`config.mk`:
```
export PLATFORM = asap7
export DESIGN_NAME = alu_cmd_driver
export DESIGN_NICKNAME = d
export VERILOG_FILES = /design/src/rtl/alu_pkg.sv /design/src/rtl/alu_cmd_driver.sv
export SDC_FILE = /design/constraint.sdc
export NUM_CORES = 1
export LEC_CHECK = 0
export BUFFER_PORTS_ARGS = -buffer_cell BUFx4_ASAP7_75t_R
export CAP_MARGIN = 20
export CORE_UTILIZATION = 35
export CORNER = BC
export CTS_CLUSTER_SIZE = 40
export DETAILED_ROUTE_END_ITERATION = 16
export MAX_ROUTING_LAYER = M5
export SLEW_MARGIN = 0
export SYNTH_ARGS = -nofsm -noshare
export SYNTH_HDL_FRONTEND = slang
export SYNTH_SLANG_ARGS = --single-unit
export TNS_END_PERCENT = 5
```
`constraint.sdc`:
```
# times in ps, capacitances in fF
create_clock -name clk -period 365 [get_ports clk]
set_input_delay 54.75 -clock clk [delete_from_list [all_inputs] [get_ports clk]]
set_output_delay 54.75 -clock clk [all_outputs]
set_load 2 [all_outputs]
```
`src/rtl/alu_pkg.sv`:
```
// alu_pkg: definitions shared by both ends of the ALU byte-serial command bus.
//   - opcode constants (4-bit opcode field)
//   - command state encoding used by the initiator FSM
//   - opcode classification helpers: op_needs_a, op_needs_b, op_legal
package alu_pkg;

    localparam logic [3:0] OP_ADD   = 4'd0;
    localparam logic [3:0] OP_SUB   = 4'd1;
    localparam logic [3:0] OP_SUBBA = 4'd2;
    localparam logic [3:0] OP_MUL   = 4'd3;
    localparam logic [3:0] OP_DIV   = 4'd4;
    localparam logic [3:0] OP_DIVBA = 4'd5;
    localparam logic [3:0] OP_INC_A = 4'd6;
    localparam logic [3:0] OP_INC_B = 4'd7;
    localparam logic [3:0] OP_CLR   = 4'd8;
    localparam logic [3:0] OP_ACCUM = 4'd9;

    typedef enum logic [2:0] {
        ST_IDLE,
        ST_SEND_OP,
        ST_SEND_A_MSB,
        ST_SEND_A_LSB,
        ST_SEND_B_MSB,
        ST_SEND_B_LSB,
        ST_WAIT_RDY,
        ST_RESP
    } cmd_state_e;

    function automatic logic op_legal(input logic [3:0] op);
        return op <= OP_ACCUM;
    endfunction

    // Operand A travels for the two-operand ops plus INC_A and ACCUM.
    function automatic logic op_needs_a(input logic [3:0] op);
        return (op <= OP_DIVBA) || (op == OP_INC_A) || (op == OP_ACCUM);
    endfunction

    // Operand B travels for the two-operand ops plus INC_B.
    function automatic logic op_needs_b(input logic [3:0] op);
        return (op <= OP_DIVBA) || (op == OP_INC_B);
    endfunction

endpackage

```
`src/rtl/alu_cmd_driver.sv`:
```
// alu_cmd_driver: initiator side of the ALU byte-serial command bus.
//   Accepts a command on the req_* valid/ready port, serialises the opcode byte
//   (ctl=1) and the needed operand bytes MSB-first onto alu_ctl/alu_dat, waits
//   (watchdog-bounded) for the ALU's one-cycle alu_ready strobe, then returns
//   the captured alu_result on the rsp_* valid/ready port.
// Ports:
//   clk, rst                      clock, synchronous active-high reset
//   req_valid/req_ready           command handshake; req_op/a/b/k/c payload
//   rsp_valid/rsp_ready           response handshake; rsp_result/err/op payload
//   alu_ctl/alu_dat               command bus byte lane (ctl=1 on opcode byte)
//   alu_k_val/alu_c_val           k and c, held from accept until next accept
//   alu_ready/alu_result          result strobe and value from the ALU
module alu_cmd_driver
    import alu_pkg::*;
#(
    parameter int TIMEOUT_CYC = 64,
    parameter int TO_W        = 8
) (
    input  logic        clk,
    input  logic        rst,
    input  logic        req_valid,
    output logic        req_ready,
    input  logic [3:0]  req_op,
    input  logic [15:0] req_a,
    input  logic [15:0] req_b,
    input  logic [7:0]  req_k,
    input  logic [7:0]  req_c,
    output logic        rsp_valid,
    input  logic        rsp_ready,
    output logic [31:0] rsp_result,
    output logic        rsp_err,
    output logic [3:0]  rsp_op,
    output logic        alu_ctl,
    output logic [7:0]  alu_dat,
    output logic [7:0]  alu_k_val,
    output logic [7:0]  alu_c_val,
    input  logic        alu_ready,
    input  logic [31:0] alu_result
);

    cmd_state_e        r_state;
    cmd_state_e        w_next;
    logic [3:0]        r_op;
    logic [15:0]       r_a;
    logic [15:0]       r_b;
    logic [TO_W-1:0]   r_wd;
    logic              r_req_ready;
    logic              r_rsp_valid;
    logic [31:0]       r_rsp_result;
    logic              r_rsp_err;
    logic [3:0]        r_rsp_op;
    logic              r_alu_ctl;
    logic [7:0]        r_alu_dat;
    logic [7:0]        r_alu_k;
    logic [7:0]        r_alu_c;

    logic              w_accept;
    logic              w_timeout;
    logic              w_got_rdy;
    logic [7:0]        w_dat_nx;

    assign w_accept  = req_valid & r_req_ready;
    assign w_got_rdy = (r_state == ST_WAIT_RDY) & alu_ready;
    assign w_timeout = (r_state == ST_WAIT_RDY) & (r_wd == TO_W'(TIMEOUT_CYC - 1));

    always_comb begin
        w_next = r_state;
        unique case (r_state)
            ST_IDLE:
                if (w_accept) w_next = op_legal(req_op) ? ST_SEND_OP : ST_RESP;
            ST_SEND_OP:
                if (op_needs_a(r_op))      w_next = ST_SEND_A_MSB;
                else if (op_needs_b(r_op)) w_next = ST_SEND_B_MSB;
                else                       w_next = ST_WAIT_RDY;
            ST_SEND_A_MSB: w_next = ST_SEND_A_LSB;
            ST_SEND_A_LSB: w_next = op_needs_b(r_op) ? ST_SEND_B_MSB : ST_WAIT_RDY;
            ST_SEND_B_MSB: w_next = ST_SEND_B_LSB;
            ST_SEND_B_LSB: w_next = ST_WAIT_RDY;
            ST_WAIT_RDY:
                if (alu_ready || w_timeout) w_next = ST_RESP;
            ST_RESP:
                if (rsp_ready) w_next = ST_IDLE;
            default: w_next = ST_IDLE;
        endcase
    end

    // Bus outputs are registered, so the byte is chosen from the state being
    // entered. The opcode byte is only entered from IDLE on accept, hence req_op.
    always_comb begin
        w_dat_nx = '0;
        unique case (w_next)
            ST_SEND_OP:    w_dat_nx = {4'h0, req_op};
            ST_SEND_A_MSB: w_dat_nx = r_a[15:8];
            ST_SEND_A_LSB: w_dat_nx = r_a[7:0];
            ST_SEND_B_MSB: w_dat_nx = r_b[15:8];
            ST_SEND_B_LSB: w_dat_nx = r_b[7:0];
            default:       w_dat_nx = '0;
        endcase
    end

    always_ff @(posedge clk) begin
        if (rst) begin
            r_state      <= ST_IDLE;
            r_op         <= '0;
            r_a          <= '0;
            r_b          <= '0;
            r_wd         <= '0;
            r_req_ready  <= 1'b1;
            r_rsp_valid  <= 1'b0;
            r_rsp_result <= '0;
            r_rsp_err    <= 1'b0;
            r_rsp_op     <= '0;
            r_alu_ctl    <= 1'b0;
            r_alu_dat    <= '0;
            r_alu_k      <= '0;
            r_alu_c      <= '0;
        end else begin
            r_state     <= w_next;
            r_req_ready <= (w_next == ST_IDLE);
            r_rsp_valid <= (w_next == ST_RESP);
            r_alu_ctl   <= (w_next == ST_SEND_OP);
            r_alu_dat   <= w_dat_nx;
            // Zero outside WAIT_RDY, so the count always starts at 0 on entry.
            r_wd        <= (r_state == ST_WAIT_RDY) ? r_wd + 1'b1 : '0;
            if (w_accept) begin
                r_op    <= req_op;
                r_a     <= req_a;
                r_b     <= req_b;
                r_alu_k <= req_k;
                r_alu_c <= req_c;
            end
            // Response payload is written once, on RESP entry, and then held.
            if ((w_next == ST_RESP) && (r_state != ST_RESP)) begin
                r_rsp_op     <= (r_state == ST_IDLE) ? req_op : r_op;
                r_rsp_err    <= ~w_got_rdy;
                r_rsp_result <= w_got_rdy ? alu_result : '0;
            end
        end
    end

    assign req_ready  = r_req_ready;
    assign rsp_valid  = r_rsp_valid;
    assign rsp_result = r_rsp_result;
    assign rsp_err    = r_rsp_err;
    assign rsp_op     = r_rsp_op;
    assign alu_ctl    = r_alu_ctl;
    assign alu_dat    = r_alu_dat;
    assign alu_k_val  = r_alu_k;
    assign alu_c_val  = r_alu_c;

endmodule

```
==> results of run 1 <==
==> layer usage <==
metal	part of all wire	routed length [µm]	track usage
M2	0.40	630	0.1602
M3	0.46	732	0.1402
M4	0.078	123	0.02426
M5	0.057	89	0.02920
M6	0	0	-
M7	0	0	-
==> cell usage in the layout, fill, tap and decap left out, drive strengths merged, types with 2 or more instances in the layout <==
cell	Yosys	layout
AND2	9	9
OAI22	8	8
OA211	55	55
DFFHQN	111	111
NAND2	27	27
OR2	4	4
AO21	13	13
AND4	4	4
XOR2	2	2
AND3	29	29
OR3	39	39
AO31	5	5
OA31	8	8
BUF	42	169
AOI211	2	2
NOR2	47	47
OA21	2	2
INV	88	92
AO32	33	33
==> where the power goes <==
group	total (mW)	internal (mW)	switching (mW)
Clock	0.291	0.130	0.161
Combinational	0.562	0.261	0.301
Sequential	0.629	0.579	0.0501
Total	1.48	0.970	0.512
==> layout make-up <==
| cell class | count | area, µm² | share of cell area |
|---|---|---|---|
| clock inverters | 4 | 0.3937 | 0.004415 |
| flip-flops and latches | 111 | 32.37 | 0.3630 |
| repair buffers | 157 | 16.01 | 0.1795 |
| multi-input cells | 296 | 31.77 | 0.3563 |
| clock buffers | 12 | 1.706 | 0.01913 |
| inverters | 88 | 3.893 | 0.04366 |
| well taps | 104 | 3.033 | 0.03401 |
==> state kept, by name (all words and copies together) (netlist names), 3 cells and up <==
register and flops:
alu_c_val 8, alu_dat 8, alu_k_val 8, r_a 16, r_b 16, r_op 4
r_state 3, r_wd 8, rsp_op 4, rsp_result 32
==> stage by stage <==
stage,setup WS [ps],cells
2_1_floorplan,145.9,537
3_3_place_gp,111.3,756
3_5_place_dp,108.9,756
4_1_cts,109.1,772
5_1_grt,94.99,772
6_report,103.6,772
==> path summary, 6_finish.rpt <==
| path | from | endpoint | slack (ps) | cells after the start |
|---|---|---|---|---|
| min | alu_result[14] | rsp_result[14] | 22 | 2 |
| max | r_state[2] | rsp_result[4] | 104 | 6 |
| min reg2reg | rsp_err | rsp_err | 43 | 1 |
| max reg2reg | r_state[2] | rsp_result[4] | 104 | 6 |
==> kinds of logic after synthesis <==
group,after synthesis,share of synthesized area
XOR/XNOR,2,0.004496
AND/OR/NAND/NOR,162,0.2046
buffers and inverters,130,0.1010
AO/OA/AOI/OAI,132,0.2363
flip-flops,111,0.4537
==> summary.md, run 1 <==
| Metric | Value |
|---|---|
| Pleak | around 55 nW |
| Avg Cell Area, Syn | about 0.13 µm² |
| CP max stage delay | between 60 and 70 ps |
| DR WL/cell | just over 2 µm |
| RSZ-0062 raised after global routing | no |
| Max-slew violation count | 0 |
| Cell variety after synth | 33 |
| Post-Syn Area | between 70 and 80 µm² |
| Largest net degree at the start of global routing | 42 |
| Number of I/O pins | approximately 150 |
| Die Ht | 16.28 µm |
| Total Routing Usage GR | 0.09410 |
| Commonest cells post-synth | DFFHQNx1, INVx1, OA211x2 |
| Final Setup Violations | 0 |
| Vias in the first global route | between 5000 and 6000 |
| Final hold vios | 0 |
| Yosys top cell by area | DFFHQNx1 |
| Core Box Area | 199.4 µm² |
| Maxcap violations | 0 |
| Design Area, Final | between 80 and 90 µm² |
| PwrDens | 16620 nW/µm² |
| Most frequent cell after synthesis | DFFHQNx1 |
| Drt total wl | 1575 µm |
| Grt total ovfl | 0 |
| Critical Path AT | ~300 ps |
| First-pass GRT wire length | 2470 µm |
| Post-synthesis sequential area ratio | 0.4537 |
| Final Critical Period | 261.4 ps |
| Routability congestion estimate | 0.5943 |
| Clk buf depth | 2 |
| First-pass detailed-route iteration total | 4 |
| Die area | ~260 µm² |
| Worst IR Drop VDD | 0.003440 V |
| DPL Wire Length | about 1200 µm |
| Total negative slack | 0 ps |
| Initial Util | 0.3578 |
| Final core occ | 0.4472 |
| Port Buf Inserts | 152 |
| Synth warn | 1 |
| Async SR Flop Fraction | 0 |
| Post-synth top area share | 0.4537 |
| N_diodes | 0 |
| Setup Skew | between 4 and 5 ps |
| WS Path Type | register to register |
| Hold_ws | 22.32 ps |
| Crit-path max FO | 37 |
| H-tree depth | 3 |
| Sink Count | between 100 and 150 |
| Hold WC Path Type | input port to register |
| Row cnt | 52 |
| Commonest register cell after synthesis | DFFHQNx1 |
| Crit-path leading delay family | compound AO/OA/AOI/OAI gates |
| Crit start category | register |
| Latest clock arrival within the worst-skew pair | a little over 50 ps |
| FF+latch count, synth | between 100 and 150 |
| Drc violations | 0 |
| Status | completed |
| Initial DRC count | 133 |
| WP buf/inv | 0 |
| FMAX | approximately 3800 MHz |
| Max-slew headroom | 0.4432 |
| Final #Nets | approximately 750 |
| Tot Pwr | between 1 and 1.5 mW |
| Final period utilization | 0.7161 |
| Via count | approximately 5200 |
| Slowest-stage cell, CP | DFFHQNx1 |
| Worst-Margin Slew | 178.2 ps |
| CTS resizes | 0 |
| CTS tree | done |
| Mapped Nets | ~630 |
| Cts hold-fix bufs | 0 |
| CP Data Required Time | 406 ps |
| Width of the die | around 16 µm |
| ANT nets after route | 0 |
| Vias/cell | between 6 and 7 |
| Critical Path Sink Type | register |
| Layout area overhead | 24.99% |
| Num CTS Buffers | 9 |
| Layout cell share with drive strength beyond 1 | 0.3952 |
| Cell Chain, Critical Path | AND2x2 > OA211x2 > AO22x1 > AO21x2 > NAND2x2 > AO32x1 |
| Root Buffer Master | BUFx4 |
| Cell count after synthesis | 537 |
| Post-CTS Setup Inserts | 0 |
| Synth area leaders | DFFHQNx1, OA211x2, NOR2x1 |
| Clock Pin Slew Worst Setup and Hold Paths | 24 ps |
| Placed cell area | 87.07 µm² |
| FILL cells | 987 |
Note: power is estimated with default switching activity, not from simulation.
==> inputs of run 2 (changes only) <==
==> constraint.sdc (replaced) <==
# times in ps, capacitances in fF
create_clock -name clk -period 230 [get_ports clk]
set_input_delay 34.5 -clock clk [delete_from_list [all_inputs] [get_ports clk]]
set_output_delay 34.5 -clock clk [all_outputs]
set_load 2 [all_outputs]
==> run 2 against run 1 <==
  * Register-to-register slack lost 96 ps
  * Clock power grew 81%
  * Routed wire length grew 3.6%
  * Critical path depth grew 1
  * Sequential power grew 57%
  * Count of clock-buffer cells in the layout grew 2
  * Utilization grew 2.3 points
  * First-iteration DRC count grew 9.8%
  * Highest routed layer unchanged
==> summary.md, run 2 (synthesis gave the netlist of run 1 again) <==
| Metric | Value |
|---|---|
| Pleak | between 50 and 60 nW |
| DPL Wire Length | ~1200 µm |
| Die area | around 260 µm² |
| Vias in the first global route | between 5000 and 6000 |
| Initial DRC count | around 150 |
| ANT nets after route | 0 |
| CP max stage delay | between 50 and 60 ps |
| Final hold vios | 0 |
| CP Data Required Time | approximately 270 ps |
| Hold_sp | alu_result[26] |
| Cell Chain, Critical Path | AND2x2 > AO21x1 > AO221x1 > OA22x2 > NAND2x2 > BUFx6f > AO32x1 |
| Slowest-stage cell, CP | DFFHQNx2 |
| Row cnt | 52 |
| Die Ht | about 16 µm |
| Reg2Reg Setup Slack | a little over 7 ps |
| RSZ-0062 raised after global routing | no |
| Worst IR Drop VDD | between 0.007 and 0.008 V |
| Most frequent cells in the layout | BUFx4, DFFHQNx1, INVx1, OA211x2, NOR2x1 |
| Initial Util | 0.3578 |
| Design Area, Final | 93.68 µm² |
| M3 routed WL | 783 µm |
| Sink Count | 111 |
| Hold WC Path Type | input port to register |
| Status | completed |
| Port Buf Inserts | 152 |
| Critical Path Sink Type | register |
| Filler-free cell count of the finished design | just over 800 |
| Routability congestion estimate | 0.5807 |
| Hold path cells | 2 |
| Largest net degree at the start of global routing | 37 |
| First-pass detailed-route iteration total | 4 |
| Latest clock arrival within the worst-skew pair | 50 ps |
| Tot Pwr | ~2.5 mW |
| Crit-path leading delay family | compound AO/OA/AOI/OAI gates |
| Final #Nets | 800 |
| Drc violations | 0 |
| WP buf/inv | 1 |
| M4 wire len | between 100 and 150 µm |
| Reg2Reg Depth | 7 |
| Vias/cell | around 6.6 |
| Worst-Margin Slew | 78.99 ps |
| Critical Path AT | around 260 ps |
| Layout cell share with drive strength beyond 1 | 0.4378 |
| Setup Skew | 3.304 ps |
| Multi-input gate area | 31.77 µm² |
| FILL cells | about 1000 |
| WS Path Type | register to register |
| Final core occ | 0.4698 |
| R2r endpoint | rsp_result[3] |
| Core Box Area | about 200 µm² |
| Max-slew violation count | 0 |
| Crit-path max FO | 16 |
| Drt total wl | around 1600 µm |
| Clk buf depth | 2 |
| Via count | around 5400 |
| Maxcap violations | 0 |
| Sequential Area | roughly 32 µm² |
| Final Setup Violations | 0 |
| Hold_ws | roughly 2.3 ps |
| Crit start category | register |
| Root Buffer Master | BUFx4 |
| CTS tree | done |
| DR WL/cell | about 2.0 µm |
| Max reg flops | 32 |
| Placed cell area | roughly 89 µm² |
| Inst Count DP | roughly 770 |
| Hold endpoint | rsp_result[26] |
| Placement Setup Slack | -1.739 ps |
| PwrDens | about 27000 nW/µm² |
| Layout area overhead | 31.31% |
| R2r startpoint | r_state[1] |
| Num CTS Buffers | 9 |
| Number of I/O pins | 153 |
| DRT M2 WL | between 600 and 700 µm |
| Clock Pin Slew Worst Setup and Hold Paths | around 23 ps |
| Total Routing Usage GR | 0.09628 |
| Final Critical Period | 222.8 ps |
| Post-route setup slack | between 7 and 8 ps |
| Total negative slack | 0 ps |
| First-pass GRT wire length | roughly 2500 µm |
| Max-slew headroom | 0.7531 |
| Grt total ovfl | 0 |
| Final period utilization | 0.9688 |
| N_diodes | 0 |
| FMAX | 4488 MHz |
| Width of the die | about 16 µm |
| Commonest non-fill, non-tap cell in the layout | BUFx4 |
| H-tree depth | 3 |
[run 2: cell types whose count changed in the layout (fill, tap and decap cells not counted)]
cell      before  now
BUFx12         1    2
BUFx2          0   28
BUFx24         1    2
BUFx3          4   19
BUFx6f         1    6
DFFHQNx1     111  109
DFFHQNx2       0    2
INVx3          2    1
INVx5          2    0
[run 2: how the worst max path moves through the flow]
stage | startpoint | slack, ps | depth (start not counted) | to
after floorplan | r_wd[0] | 11 | 7 | alu_dat[0]
final | r_state[1] | 7 | 7 | rsp_result[3]
after detailed placement | r_state[1] | -2 | 6 | alu_dat[3]
after global placement | r_state[1] | 3 | 6 | alu_dat[7]
after CTS | r_state[1] | 0.7 | 6 | alu_dat[0]
after global routing | r_state[1] | 0.8 | 7 | rsp_result[2]
[run 2: cell type report]
type                    instances  share of cell area
flip-flops and latches        111              0.3458
multi-input cells             296              0.3391
repair buffers                205              0.2145
inverters                      88             0.04156
well taps                     104             0.03237
clock buffers                  14             0.02537
clock inverters                 1            0.001245
[run 2: timing repair]
| item | CTS | global route |
|---|---|---|
| gates resized for setup | 0 | 2 |
| hold buffers | 0 | 28 |
| setup buffers | 0 | 2 |
| setup endpoints to repair | 0 | 40 |
| hold endpoints to repair | 0 | 28 |
[run 2: metal layers]
metal / part of all wire / track usage / up-vias
M1: - / - / 2195
M2: 0.40 / 0.1574 / 2836
M3: 0.48 / 0.1501 / 270
M4: 0.067 / 0.02336 / 101
M5: 0.054 / 0.02966 / 0
M6: 0 / - / 0
M7: 0 / - / -
[run 2: report_power, final]
part | internal (mW) | total (mW) | switching [mW]
Sequential | 0.920 | 0.990 | 0.0701
Clock | 0.283 | 0.527 | 0.244
Combinational | 0.482 | 0.988 | 0.506
Total | 1.68 | 2.51 | 0.821
==> inputs of run 3 (changes only) <==
--- a/config.mk
+++ b/config.mk
@@ -7,11 +7,14 @@
 export LEC_CHECK = 0
 export BUFFER_PORTS_ARGS = -buffer_cell BUFx4_ASAP7_75t_R
 export CAP_MARGIN = 20
-export CORE_UTILIZATION = 35
+export CELL_PAD_IN_SITES_DETAIL_PLACEMENT = 1
+export CELL_PAD_IN_SITES_GLOBAL_PLACEMENT = 2
+export CORE_UTILIZATION = 30
 export CORNER = BC
 export CTS_CLUSTER_SIZE = 40
 export DETAILED_ROUTE_END_ITERATION = 16
 export MAX_ROUTING_LAYER = M5
+export PLACE_DENSITY_LB_ADDON = 0.1
 export SLEW_MARGIN = 0
 export SYNTH_ARGS = -nofsm -noshare
 export SYNTH_HDL_FRONTEND = slang
==> run 3 against run 2 <==
  * Non-clock buffer count is 2 higher
  * Count of clock-buffer cells in the layout stayed put
  * Routed wire length is 9.0% higher
==> summary.md, run 3 (synthesis gave the netlist of run 1 again) <==
| Metric | Value |
|---|---|
| Clk buf depth | 2 |
| Number of I/O pins | 153 |
| H-tree depth | 3 |
| Reg2Reg Depth | 7 |
| Filler-free cell count of the finished design | 830 |
| DR WL/cell | between 2 and 2.5 µm |
| Final period utilization | 0.9697 |
| Design Area, Final | ~94 µm² |
| Final hold vios | 0 |
| Num CTS Buffers | 9 |
| Sink Count | approximately 110 |
| Width of the die | approximately 17 µm |
| Row cnt | between 50 and 60 |
| Final #Nets | between 800 and 900 |
| CP Data Required Time | between 200 and 300 ps |
| NetSw | approximately 0.83 mW |
| Largest net degree at the start of global routing | 41 |
| WS Path Type | register to register |
| Crit path launch | r_state[1] |
| R2r endpoint | rsp_result[24] |
| Setup Skew | a little over 4 ps |
| Clock Pin Slew Worst Setup and Hold Paths | around 23 ps |
| Gate power share | 0.401 |
| Initial Util | 0.3066 |
| Core Box Area | about 230 µm² |
| Placement Setup Slack | -2.388 ps |
| FILL cells | between 1000 and 1500 |
| Max-slew headroom | 0.7371 |
| Pleak | around 59 nW |
| M3 routed WL | a little under 800 µm |
| Placed cell area | ~89 µm² |
| CTS tree | done |
| Hold WC Path Type | input port to register |
| Drt total wl | 1779 µm |
| Layout area overhead | 31.43% |
| PwrDens | 26210 nW/µm² |
| Critical Path AT | between 200 and 300 ps |
| Post-route setup slack | between 6 and 7 ps |
| ANT nets after route | 0 |
| First-pass detailed-route iteration total | 4 |
| R2r startpoint | r_state[1] |
| Multi-input gate area | roughly 32 µm² |
| DRT M2 WL | approximately 800 µm |
| N_diodes | 0 |
| First-pass GRT wire length | ~2700 µm |
| Worst-Margin Slew | ~84 ps |
| Grt total ovfl | 0 |
| Total Routing Usage GR | 0.09122 |
| Crit start category | register |
| Vias in the first global route | approximately 5300 |
| Final Setup Violations | 0 |
| Via count | 5433 |
| Max reg flops | 32 |
| Critical Path Sink Type | register |
| Root Buffer Master | BUFx4 |
| Final Critical Period | 223.0 ps |
| Latest clock arrival within the worst-skew pair | roughly 52 ps |
| Most frequent cells in the layout | BUFx4, DFFHQNx1, INVx1, OA211x2, NOR2x1 |
| FMAX | roughly 4500 MHz |
| Switch share | 0.3365 |
| Drc violations | 0 |
| Final core occ | 0.4029 |
| Status | completed |
| Reg2Reg Setup Slack | about 7 ps |
| Max-slew violation count | 0 |
| Die Ht | 17.42 µm |
| M4 wire len | 116 µm |
| DPL Wire Length | 1314 µm |
| Worst IR Drop VDD | roughly 0.0057 V |
| Vias/cell | roughly 6.5 |
| Commonest non-fill, non-tap cell in the layout | BUFx4 |
| Sequential Area | about 32 µm² |
| Routability congestion estimate | 0.5750 |
| Maxcap violations | 0 |
| RSZ-0062 raised after global routing | no |
| Die area | a little over 300 µm² |
| Inst Count DP | 783 |
| Port Buf Inserts | between 150 and 200 |
| Hold_sp | alu_result[17] |
| Clock power share | 0.196 |
| Layout cell share with drive strength beyond 1 | 0.4387 |
| Crit-path max FO | 14 |
| Initial DRC count | around 170 |
| Register share of total power | 0.403 |
| Critical Path End | rsp_result[24] |
| Internal power | around 1.6 mW |
[run 3: cell type report]
type / count / share of cell area
tap: 112 / 0.03483
multi-input combinational: 296 / 0.3388
inverter: 88 / 0.04152
clock buffer: 14 / 0.02146
clock inverter: 2 / 0.002177
sequential: 111 / 0.3454
timing repair buffer: 207 / 0.2158
[run 3: worst min path at each step]
stage / endpoint / cells after the start
after floorplan: rsp_err / 1
after global placement: rsp_err / 1
after detailed placement: rsp_err / 1
after CTS: rsp_result[5] / 2
after global routing: rsp_result[17] / 2
final: rsp_result[17] / 2
[run 3: timing repair]
item	4_1_cts	5_1_grt
hold buffers	9	21
setup endpoints to repair	0	17
gates resized for setup	0	1
hold endpoints to repair	9	21
setup buffers	0	1
[run 3: worst max-delay path, stage by stage (launching register included)]
cell and delay, ps:
DFFHQNx2 57, OR2x2 26, OR3x1 25, AO22x1 23, AO21x2 23, NAND2x2 18, BUFx6f 19, AO32x1 20
[run 3: layer usage]
metal  part of all wire  vias up  GRT usage
M7                    0        -          -
M6                    0        0          -
M5                0.049        0    0.02567
M4                0.065       90    0.02146
M3                 0.44      264     0.1308
M2                 0.44     2879     0.1664
M1                    -     2200          -
[run 3: per-stage QoR]
step	hold WS (ps)	power, mW	setup TNS (ps)
floorplan	39.20	1.745	0
global placement	41.00	1.981	0
detailed placement	41.19	1.990	-16.25
CTS	0.006849	2.457	0
global route	0.1283	2.541	0
finish	3.576	2.457	0
[run 3: power by group through the flow]
stage          clock (mW)  sequential [mW]  combinational (mW)
2_1_floorplan           0             1.00               0.744
3_3_place_gp            0             1.02               0.960
6_report            0.482            0.991               0.985
3_5_place_dp            0             1.02               0.969
4_1_cts             0.491            0.991               0.975
5_1_grt             0.510            0.998                1.03
